File: src/rtl/lc3_mem_initiator.sv
// lc3_mem_initiator: single-outstanding bus initiator for the LC-3 SRAM/ROM port.
// Wait-stated access sequencing, registered read data, valid/ready response.
module lc3_mem_initiator #(
  parameter int unsigned WAIT_CYCLES = 0
) (
  input  logic        clk,
  input  logic        reset_n,
  input  logic        req_valid,
  output logic        req_ready,
  input  logic        req_write,
  input  logic [15:0] req_address,
  input  logic [15:0] req_data,
  output logic        rsp_valid,
  input  logic        rsp_ready,
  output logic [15:0] rsp_data,
  output logic [15:0] sram_address,
  output logic [15:0] sram_write_data,
  output logic        sram_write_enable,
  output logic        sram_output_enable,
  input  logic [15:0] sram_read_data,
  output logic        busy
);

  typedef enum logic [1:0] {
    IDLE,
    ACCESS,
    DONE
  } state_t;

  localparam logic [3:0] WAIT_INIT = 4'(WAIT_CYCLES);

  state_t      state;
  state_t      state_next;
  logic [3:0]  count;
  logic [3:0]  count_next;
  logic [15:0] addr_q;
  logic [15:0] addr_next;
  logic [15:0] data_q;
  logic [15:0] data_next;
  logic        write_q;
  logic        write_next;
  logic [15:0] rsp_q;
  logic [15:0] rsp_next;

  assign rsp_data = rsp_q;

  // State, latched request and captured read data.
  always_ff @(posedge clk) begin
    if (!reset_n) begin
      state   <= IDLE;
      count   <= 4'd0;
      addr_q  <= 16'h0000;
      data_q  <= 16'h0000;
      write_q <= 1'b0;
      rsp_q   <= 16'h0000;
    end else begin
      state   <= state_next;
      count   <= count_next;
      addr_q  <= addr_next;
      data_q  <= data_next;
      write_q <= write_next;
      rsp_q   <= rsp_next;
    end
  end

  // Next state and bus/handshake decode from registered state.
  always_comb begin
    state_next         = state;
    count_next         = count;
    addr_next          = addr_q;
    data_next          = data_q;
    write_next         = write_q;
    rsp_next           = rsp_q;
    req_ready          = 1'b0;
    rsp_valid          = 1'b0;
    busy               = 1'b0;
    sram_address       = 16'h0000;
    sram_write_data    = 16'h0000;
    sram_write_enable  = 1'b0;
    sram_output_enable = 1'b0;
    unique case (state)
      IDLE: begin
        req_ready = 1'b1;
      end
      ACCESS: begin
        busy               = 1'b1;
        sram_address       = addr_q;
        sram_write_data    = data_q;
        sram_write_enable  = write_q;
        sram_output_enable = !write_q;
        if (count != 4'd0) begin
          count_next = count - 4'd1;
        end else begin
          rsp_next   = sram_read_data;
          state_next = DONE;
        end
      end
      DONE: begin
        busy      = 1'b1;
        rsp_valid = 1'b1;
        req_ready = rsp_ready;
        if (rsp_ready) state_next = IDLE;
      end
      default: begin
        state_next = IDLE;
      end
    endcase
    // Load data is kept at zero so the write-data bus stays quiet on reads.
    if (req_valid && req_ready) begin
      state_next = ACCESS;
      count_next = WAIT_INIT;
      addr_next  = req_address;
      data_next  = req_write ? req_data : 16'h0000;
      write_next = req_write;
    end
  end

endmodule

File: config.mk
export PLATFORM = asap7
export DESIGN_NAME = lc3_mem_initiator
export DESIGN_NICKNAME = d
export VERILOG_FILES = /design/src/rtl/lc3_mem_initiator.sv
export SDC_FILE = /design/constraint.sdc
export NUM_CORES = 1
export LEC_CHECK = 0
export ABC_AREA = 1
export BUFFER_PORTS_ARGS = -buffer_cell BUFx2_ASAP7_75t_R
export CAP_MARGIN = 20
export CELL_PAD_IN_SITES_DETAIL_PLACEMENT = 0
export CELL_PAD_IN_SITES_GLOBAL_PLACEMENT = 1
export CORE_UTILIZATION = 38
export CORNER = TC
export DETAILED_ROUTE_END_ITERATION = 10
export GPL_TIMING_DRIVEN = 0
export HOLD_SLACK_MARGIN = 6.0
export PLACE_DENSITY = 0.88
export SLEW_MARGIN = 20
export SYNTH_ARGS = -nofsm -noshare
export SYNTH_HDL_FRONTEND = slang
export SYNTH_SLANG_ARGS = --single-unit
File: constraint.sdc
# times in ps, capacitances in fF
create_clock -name clk -period 340 [get_ports clk]
set_input_delay 102 -clock clk [delete_from_list [all_inputs] [get_ports clk]]
set_output_delay 102 -clock clk [all_outputs]
set_load 5 [all_outputs]
==> impl_results.md, run 1 <==
- Most common library cell in the layout ignoring fill and taps: BUFx2
- Crit path max fanout: 7
- Power Total: 0.420 mW
- Bufs on Longest Clock Path: 2
- M2 Usage GRT: roughly 16%
- Initial Util: 39.3%
- RSZ-0062 raised after global routing: true
- Most frequent cells in the layout: 90 x BUFx2, 55 x DFFHQNx1, 54 x INVx1
- Setup crit end kind: output pin
- Core area: approximately 110 um2
- Final WS setup: -11.3 ps
- Fmax: between 2000 and 3000 MHz
- Die width: around 13 um
- DR WL/cell: roughly 1.7 um
- IO Pins: roughly 110
- DRT iter0 DRCs: 37
- First-pass detailed-route iteration total: 2
- Cell Area, Synth: between 40 and 50 um2
- Largest net degree at the start of global routing: 16
- HP Class: register to register
- # H-tree levels: 2
- CTS Buf Count: 5
- Port bufs: 105
- Area Growth Syn to Fin: 37.6%
- Ant. Diodes: 0
- RD Place Congestion: between 0.5 and 0.6
- Vias in the first global route: ~3400
- Synth cell types: 20
- Min Tclk post-route: approximately 350 ps
- Syn_nets: between 400 and 500
- Max Cap Viol: 0
- Setup violators final: 23
- Worst-Margin Slew: 80.7 ps
- DRC Markers: 0
- M4 GRT Util: under 10%
- Number of hold buffers added after cts: 0
- Post-Syn Instances: about 360
- Crit path required time: 238 ps
- Detailed-placement wirelength estimate: slightly above 700 um
- Largest stage delay, worst path: approximately 57 ps
- Clock skew: 3.01 ps
- M3 GRT Util: 13.9%
- DR vias/cell: approximately 5.8
- Critical Path, Cell by Cell: BUFx6f -> NAND2x2 -> BUFx6f -> BUFx12f -> NOR2x2 -> BUFx6f
- Most frequent cell on the critical path: BUFx6f
- Clk sinks: 55
- Crit path max-delay family: buffers and inverters
- Outcome: finished, violations left
- First-pass GRT wire length: approximately 1600 um
- FP Rows: 39
- Worst VDD drop: between 2000 and 3000 uV
- Normalized max-slew margin: 74.8%
- Mapped Avg Cell Area: roughly 0.12 um2
- Setup TNS: -190 ps
- Final WL: 936 um
- Post-synthesis sequential area ratio: 35.9%
- Final net count: about 540
- DRT antenna net count: 0
- Full die area: around 170 um2
- Non-Filler Instances: approximately 570
- Tcrit/Tclk final: 103%
- TritonCTS clock tree: built
- Gr ovfl total: 0
- Yosys warns: 1
- Clk slew on worst S/H paths: approximately 30 ps
- Die height: between 10 and 15 um
- Leakage: approximately 60 nW
- Final Max Tran Viols: 0
- Detailed-route via count: 3313
- Gr busiest metal: M2
- CP max-delay cell: DFFHQNx1
- Final Hold Vio Count: 0
- Buf+Inv Stages, Crit Path: 4
- Worst-Skew Late Latency: slightly below 60 ps
- Cell total after placement: around 540
- Violated checks: negative setup slack
- Critical path startpoint category: register
- Pwr/cell area: about 6800 nW/um2
- Clock Tree Root: BUFx4
- Gr usage total: under 10%
- Final-layout fill cell count: 627
- Arr. time, crit path: ~250 ps
- Type of the worst setup path: register to output pin
- Ratio of cells with drive above 1 in the final layout: a little over two fifths
- Flops & latches, synth: 55
-- synth_stat cells (all sizes together) --
cell | count | share of area (%)
OA21 | 1 | 0.23
OR2 | 1 | 0.20
NAND2 | 40 | 7.8
AND3 | 2 | 0.39
AND2 | 18 | 3.5
BUF | 25 | 4.5
OR3 | 2 | 0.39
NAND3 | 16 | 5.7
AO21 | 2 | 0.39
INV | 55 | 5.4
XOR2 | 1 | 0.36
NOR3 | 1 | 0.36
DFFHQN | 55 | 36
NOR2 | 37 | 7.5
OAI21 | 52 | 14
AOI21 | 53 | 14
-- worst paths after layout --
| path | from | to | slack, ps | cells past startpoint |
|---|---|---|---|---|
| worst max-delay path | state[1] | sram_write_data[10] | -11 | 6 |
| worst min register to register | count[3] | count[3] | 60 | 1 |
| worst min-delay path | count[3] | count[3] | 60 | 1 |
| worst max register to register | state[0] | addr_q[5] | 82 | 8 |
-- flip-flops by register name, indices dropped and copies added (netlist names) --
signal	cells
count	4
write_q	1
addr_q	16
data_q	16
state	2
rsp_data	16
-- worst reg2reg max path: stages, from the launching register on --
cell and delay, ps:
DFFHQNx1 62, BUFx3 23, BUFx3 17, OAI21x1 16, BUFx3 31, NOR2x2 28
BUFx4f 37, NAND2x1 17, AOI21x1 13
-- cell families after synthesis --
group | synth area share (%)
buf+inv | 9.88
xor+xnor | 0.359
flops | 35.9
compound gates | 28.0
simple gates | 25.9
-- per-layer routing --
layer	routed length [um]	share of wire (%)
M2	355	38
M3	440	47
M4	90	9.6
M5	50	5.3
M6	0	0
M7	0	0
-- layout make-up --
class | instances | area [um2] | area share, %
timing repair buffer | 122 | 11.5 | 18.7
clock buffer | 8 | 0.816 | 1.33
buffer | 23 | 2.57 | 4.17
multi-input combinational | 226 | 25.9 | 42.1
tap | 78 | 2.27 | 3.69
inverter | 55 | 2.42 | 3.93
sequential | 55 | 16.0 | 26.1
-- stage by stage --
stage	hold WS, ps	instance area [um2]	util, %	worst slack (ps)
floorplan	54.8	44.7	-	17.5
global placement	59.0	54.7	48.1	-28.1
detailed placement	59.5	54.7	48.1	-26.5
CTS	58.4	60.4	53.2	-17.6
global route	57.2	61.6	54.1	-19.6
finish	59.8	61.6	54.1	-11.3
-- power by group --
part           internal [mW]  leakage, nW  switching (mW)
sequential             0.202         12.2         0.00702
combinational         0.0444         47.3          0.0650
clock                 0.0405        0.938          0.0604
-- timing repair --
| item | in CTS | in global routing |
|---|---|---|
| setup buffers | 11 | 5 |
| pin swaps | 2 | 3 |
| cloned | 3 | 0 |
| resized for setup | 111 | 35 |
| endpoints found under the setup margin | 35 | 35 |
Note: power is estimated with default switching activity, not from simulation.
==> run 2: changes to the inputs <==
SKIP_LAST_GASP = 1   (was not set)
==> run 2 against run 1 <==
Net effect: the flow still finishes with violations (negative setup slack); global-route usage hardly changed; total power increased by 0.49%; flip-flop and latch count unchanged; clock skew increased by 0.060 ps; register-to-register slack improved by 3 ps; final cell count rose by 0.18%; sequential share of layout area shrank 0.18 points; via count rose by 0.30%; critical endpoint is now sram_write_data[7]; highest routed layer unchanged.
==> impl_results.md, run 2 (synthesis gave the netlist of run 1 again) <==
- Outcome: finished, violations left
- Violated checks: negative setup slack
- DRC Markers: 0 (unchanged)
- Reg power frac: 49.7% (-0.2 points)
- First-pass GRT wire length: 1550 um (unchanged)
- Max Cap Viol: 0 (unchanged)
- Most frequent cell on the critical path: BUFx6f
- Clk sinks: 55 (unchanged)
- Bufs on Longest Clock Path: 2 (unchanged)
- Int Pwr: 0.289 mW (+0.58%)
- Port bufs: 105 (unchanged)
- DRT antenna net count: 0 (unchanged)
- RD Place Congestion: 0.516 (unchanged)
- Worst VDD drop: 2980 uV (+0.23%)
- Final net count: 542 (+0.18%)
- Worst-Margin Slew: 80.6 ps (-0.108 ps)
- Post-Place Setup Slack: -26.5 ps (unchanged)
- Ratio of cells with drive above 1 in the final layout: 42.0% (+0.12 points)
- First-pass detailed-route iteration total: 2 (unchanged)
- Largest net degree at the start of global routing: 16 (unchanged)
- Final Hold Vio Count: 0 (unchanged)
- Arr. time, crit path: 245 ps (-4 ps)
- RSZ-0062 raised after global routing: true
- Pwr/cell area: 6810 nW/um2 (-0.20%)
- Final Util: 54.5% (+0.37 points)
- Area Growth Syn to Fin: 38.6%
- Type of the worst setup path: register to output pin
- Setup crit end kind: output pin
- Final Max Tran Viols: 0 (unchanged)
- # H-tree levels: 2 (unchanged)
- Worst-Skew Late Latency: 59 ps (about the same)
- Min Tclk post-route: 347 ps (-4.03 ps)
- Detailed-placement wirelength estimate: 708 um (unchanged)
- FP Rows: 39 (unchanged)
- Tcrit/Tclk final: 102% (-1.2 points)
- Setup violators final: 33 (+43%)
- Ant. Diodes: 0 (unchanged)
- M3 routed WL: 439 um (-0.23%)
- Comb power frac: 26.4% (+0.3 points)
- Die height: 12.8 um (unchanged)
- Sw frac: 31.5% (-0.061 points)
- Die width: 12.8 um (unchanged)
- Power Total: 0.422 mW (+0.49%)
- Normalized max-slew margin: 74.8% (about the same)
- Clock power share: 23.9% (about the same)
- IO Pins: 106 (unchanged)
- Core area: 114 um2 (unchanged)
- Crit path required time: 238 ps (about the same)
- P_sw: 0.133 mW (+0.29%)
- DRT iter0 DRCs: 32 (-14%)
- Cell total after placement: 544 (unchanged)
- Critical path startpoint category: register
- Most frequent cells in the layout: 85 x BUFx2, 55 x DFFHQNx1, 54 x INVx1
- Full die area: 165 um2 (unchanged)
- Gr usage total: 7.20% (-0.0085 points)
- Critical Path, Cell by Cell: BUFx6f -> NAND2x2 -> BUFx6f -> BUFx12f -> NOR2x2 -> BUFx6f
- Final Instance Area: 62.0 um2 (+0.69%)
- Final WL: 940 um (+0.43%)
- Detailed-route via count: 3323 (+0.30%)
- Fmax: 2880 MHz (+1.2%)
- Crit path max fanout: 6 (-1)
- Clock Tree Root: BUFx4
- Largest stage delay, worst path: 57 ps (about the same)
- CP max-delay cell: DFFHQNx1
- Final WS setup: -7.26 ps (+4.03 ps)
- DR WL/cell: 1.65 um (+0.25%)
- Most common library cell in the layout ignoring fill and taps: BUFx2
- Clock skew: 3.07 ps (+0.0596 ps)
- CTS Buf Count: 5 (unchanged)
- TritonCTS clock tree: built
- Clk slew on worst S/H paths: 29 ps (about the same)
- Non-Filler Instances: 568 (+0.18%)
- DP Area: 54.7 um2 (unchanged)
- Vias in the first global route: 3382 (+0.24%)
- Leakage: 61.5 nW (+1.8%)
- M2 Routed Length: 357 um (+0.56%)
- HP Class: register to register
- Gr ovfl total: 0 (unchanged)
- DR vias/cell: 5.85 (+0.13%)
- Initial Util: 39.3% (unchanged)
- M4 Wirelength: 89 um (-1.1%)
## run 2: per-stage QoR
| step | TNS, ps | hold slack, ps |
|---|---|---|
| 2_1_floorplan | 0 | 54.8 |
| 3_3_place_gp | -28.1 | 59.0 |
| 3_5_place_dp | -26.5 | 59.5 |
| 4_1_cts | -269 | 58.4 |
| 5_1_grt | -441 | 57.4 |
| 6_report | -158 | 59.8 |
## run 2: power by group through the flow
stage | Sequential, mW | Clock (mW) | Combinational [mW]
floorplan | 0.216 | 0 | 0.0693
global placement | 0.216 | 0 | 0.0934
detailed placement | 0.216 | 0 | 0.0939
CTS | 0.209 | 0.103 | 0.109
global route | 0.210 | 0.108 | 0.117
finish | 0.209 | 0.101 | 0.112
## run 2: area by class of cell
cell class	count	area [um2]
flip-flops and latches	55	16.0
well taps	78	2.27
clock buffers	8	0.816
repair buffers	121	11.5
inverters	55	2.42
multi-input cells	226	25.9
fillers	630	51.7
plain buffers	25	2.97
## run 2: critical path, delay by kind of cell, from the launching register on
| kind | cells | cell delay [ps] |
|---|---|---|
| buffers and inverters | 4 | 88 |
| flip-flops | 1 | 57 |
| AND/OR/NAND/NOR | 2 | 34 |
## run 2: repair_timing
| item | in CTS | in global routing |
|---|---|---|
| endpoints found under the hold margin | 0 | 0 |
| pin swaps | 2 | 2 |
| gates resized for setup | 105 | 46 |
| endpoints found under the setup margin | 35 | 35 |
| hold buffers | 0 | 0 |
| setup buffers | 11 | 3 |
| gates cloned | 3 | 0 |
## run 2: layer usage
| layer | part of all wire (%) | GRT usage [%] | up-vias |
|---|---|---|---|
| M7 | 0 | 0 | - |
| M6 | 0 | 0 | 0 |
| M5 | 5.6 | 2.59 | 0 |
| M4 | 9.5 | 3.26 | 63 |
| M3 | 47 | 13.9 | 166 |
| M2 | 38 | 15.6 | 1707 |
| M1 | - | - | 1387 |
## run 2: worst paths after layout
kind,endpoint,slack (ps),cells after the start,start
worst min-delay path,count[3],60,1,count[3]
worst min register to register,count[3],60,1,count[3]
worst max-delay path,sram_write_data[7],-7,6,state[1]
worst max register to register,addr_q[5],85,8,state[0]
==> run 3: changes to the inputs <==
--- a/config.mk
+++ b/config.mk
@@ -6,5 +6,4 @@
 export NUM_CORES = 1
 export LEC_CHECK = 0
-export ABC_AREA = 1
 export BUFFER_PORTS_ARGS = -buffer_cell BUFx2_ASAP7_75t_R
 export CAP_MARGIN = 20
@@ -16,5 +15,5 @@
 export GPL_TIMING_DRIVEN = 0
 export HOLD_SLACK_MARGIN = 6.0
-export PLACE_DENSITY = 0.88
+export PLACE_DENSITY = 0.91
 export SKIP_LAST_GASP = 1
 export SLEW_MARGIN = 20
==> constraint.sdc (replaced) <==
# times in ps, capacitances in fF
create_clock -name clk -period 440 [get_ports clk]
set_input_delay 132 -clock clk [delete_from_list [all_inputs] [get_ports clk]]
set_output_delay 132 -clock clk [all_outputs]
set_load 0.5 [all_outputs]
==> run 3 against run 2 <==
Net effect: the flow now finishes without violations; utilization fell by 3.4 points; clock skew rose by 3.2 ps; global-route usage rose by 0.30 points; non-clock buffer count fell by 15; wire length fell by 9.8%; combinational power fell by 50%; total power fell by 26%; final cell count fell by 19%; flip-flop and latch count did not move; area after synthesis fell by 20%; hold slack improved by 5.9 ps; worst setup slack improved by 30 ps.
==> impl_results.md, run 3 <==
- Outcome: finished, final reports clean
- Die width: 11.7 um (-9.0%)
- M4 Wirelength: 81 um (-9.0%)
- Mapped Avg Cell Area: 0.128 um2 (+3.2%)
- Cell Area, Synth: 35.7 um2 (-20%)
- M2 Routed Length: 311 um (-13%)
- Largest family of logic cells by synthesized area: simple AND/OR/NAND/NOR gates
- Setup TNS: 0 ps (+158 ps)
- Hold_sp: data_q[0]
- Min Tclk post-route: 417 ps
- FP Rows: 35 (-10%)
- Worst-Skew Late Latency: 59 ps (about the same)
- Type of the worst setup path: register to output pin
- Post-synthesis sequential area ratio: 45.0% (+9.1 points)
- Full die area: 137 um2 (-17%)
- Vias in the first global route: 2959 (-13%)
- Crit path max-delay family: buffers and inverters
- DR vias/cell: 6.53 (+12%)
- TritonCTS clock tree: built
- Bufs on Longest Clock Path: 2 (unchanged)
- CP max-delay cell: DFFHQNx1
- RD Place Congestion: 0.562 (+9.0%)
- M3 routed WL: 378 um (-14%)
- Yosys warns: 1 (unchanged)
- Dominant synthesized flop cell: DFFHQNx1
- Number of hold buffers added after cts: 0 (unchanged)
- Crit path required time: 308 ps (+70 ps)
- Largest net degree at the start of global routing: 17 (+1)
- First-pass GRT wire length: 1330 um (-14%)
- Normalized max-slew margin: 79.2% (+4.4 points)
- CTS Buf Count: 5 (unchanged)
- Worst VDD drop: 2370 uV (-21%)
- Pwr/cell area: 6680 nW/um2 (-1.9%)
- Fmax: about 2400 MHz
- DRT iter0 DRCs: 70 (+120%)
- DRC Markers: 0 (unchanged)
- Detailed-route via count: 3016 (-9.2%)
- Compound-Gate Fraction of Synth Area: 19.2% (-8.8 points)
- Cell with the most instances after synthesis: INVx1
- Simple-Gate Fraction of Synth Area: 22.7% (-3.2 points)
- Final Max Tran Viols: 0 (unchanged)
- IO Pins: 106 (unchanged)
- Share of the synthesized area in the top cell type: 45.0% (+9.1 points)
- Clk sinks: 55 (unchanged)
- Largest stage delay, worst path: 81 ps (+24 ps)
- Flops & latches, synth: 55 (unchanged)
- Ant. Diodes: 0 (unchanged)
- Clock Tree Root: BUFx2
- DR WL/cell: 1.84 um (+11%)
- DRT antenna net count: 0 (unchanged)
- Tcrit/Tclk final: 94.9%
- Gr usage total: 7.51% (+0.30 points)
- Final net count: 444 (-18%)
- Clock skew: 6.30 ps (+3.22 ps)
- Power Total: 0.310 mW (-26%)
- Final WL: 848 um (-9.8%)
- Gr ovfl total: 0 (unchanged)
- Core area: 90.8 um2 (-20%)
- First-pass detailed-route iteration total: 3 (+1)
- Leakage: 42.4 nW (-31%)
- Clk slew on worst S/H paths: 49 ps (+19 ps)
- Final Hold Vio Count: 0 (unchanged)
- Initial Util: 39.3% (-0.055 points)
- R2R Setup Slk: 187 ps (+102 ps)
- HP Class: register to register
- Top cells by count, synth: 56 x INVx1, 55 x DFFHQNx1, 38 x AND3x1
- RR Startpoint: state[0]
- Xor and xnor area share after synthesis: 0.450% (+0.091 points)
- Worst-Margin Slew: 66.6 ps (-14.0 ps)
- Post-synth ARST share: 0% (unchanged)
- Detailed-placement wirelength estimate: 651 um (-8.1%)
- Setup violators final: 0 (-100%)
- Post-Syn Instances: 279 (-23%)
- Crit path max fanout: 10 (+4)
- Max Cap Viol: 0 (unchanged)
- Critical path startpoint category: register
- Synth cell types: 24 (+20%)
- Most common library cell in the layout ignoring fill and taps: BUFx2
- Post-cts resize count: 0 (-100%)
- Most frequent cell on the critical path: BUFx2
- Largest area contributor in the netlist: DFFHQNx1
- Ratio of cells with drive above 1 in the final layout: 50.3% (+8.2 points)
- Area Growth Syn to Fin: 30.2%
- Die height: 11.7 um (-9.0%)
- Syn_nets: 332 (-20%)
- # H-tree levels: 2 (unchanged)
- Adder-cell area share of the yosys netlist: 0% (unchanged)
- Port bufs: 105 (unchanged)
- Most frequent cells in the layout: 133 x BUFx2, 56 x INVx1, 55 x DFFHQNx1
- Setup crit end kind: output pin
- CP startpoint: state[0]
- Postcts setup bufs: 0 (-11)
- Arr. time, crit path: 285 ps (+40 ps)
- Final-layout fill cell count: 510 (-19%)
- Critical Path, Cell by Cell: INVx1 -> BUFx2 -> BUFx2 -> AND3x1 -> BUFx2
- RSZ-0062 raised after global routing: false
- Synth top area cells: DFFHQNx1 45%, OA211x2 11%, AND3x1 9.3%, INVx1 6.9%, AO32x1 5.2%
- Buf+Inv Stages, Crit Path: 4 (unchanged)
[run 3: cell count changes in the layout (fill, tap and decap cells not counted), sizes merged, moves of 33 or more]
cell,change
OAI21,-52
AOI21,-50
NAND2,-39
AND3,+37
NOR2,-36
OA211,+33
[run 3: path summary, 6_finish.rpt]
path         cells after the start            endpoint
max                              5  sram_write_data[1]
min                              2           data_q[0]
max reg2reg                      5            count[1]
min reg2reg                      2           data_q[0]
[run 3: cells by family after synthesis]
family          Yosys count
xor+xnor                  1
buf+inv                  82
simple gates             83
compound gates           58
flops                    55
[run 3: layout make-up]
cell class | instances | area, um2 | share of cell area [%]
Clock buffer | 8 | 1.08 | 2.32
Multi-Input combinational cell | 142 | 15.1 | 32.5
Tap cell | 70 | 2.04 | 4.39
Inverter | 56 | 2.45 | 5.27
Timing Repair Buffer | 105 | 7.65 | 16.5
Sequential cell | 55 | 16.0 | 34.5
Buffer | 26 | 2.07 | 4.46
[run 3: power breakdown]
group	internal [mW]	switching [mW]
Clock	0.0459	0.0467
Combinational	0.0315	0.0247
Sequential	0.159	0.00295
[run 3: worst register-to-register path, stage by stage, from the launching register on]
cell and delay (ps):
DFFHQNx1 81, OA211x2 55, BUFx6f 23, BUFx3 29, OR2x2 34, AOI211x1 17
[run 3: layer usage]
| metal | track usage, % | vias to the layer above | share of wire (%) |
|---|---|---|---|
| M1 | - | 1200 | - |
| M2 | 15.8 | 1544 | 37 |
| M3 | 14.0 | 196 | 45 |
| M4 | 2.85 | 72 | 9.6 |
| M5 | 4.41 | 2 | 8.8 |
| M6 | 0 | 2 | 0 |
| M7 | 0 | - | 0 |
[run 3: stage by stage]
step                setup WS (ps)  hold slack (ps)  instance area, um2  utilization (%)  instances
floorplan                     134             65.5                35.7                -        279
global placement             94.5             66.4                45.4             50.0        454
detailed placement           94.0             66.9                45.4             50.0        454
CTS                          19.2             66.0                46.5             51.1        462
global route                 6.24             68.1                46.5             51.1        462
finish                       22.5             65.7                46.5             51.1        462
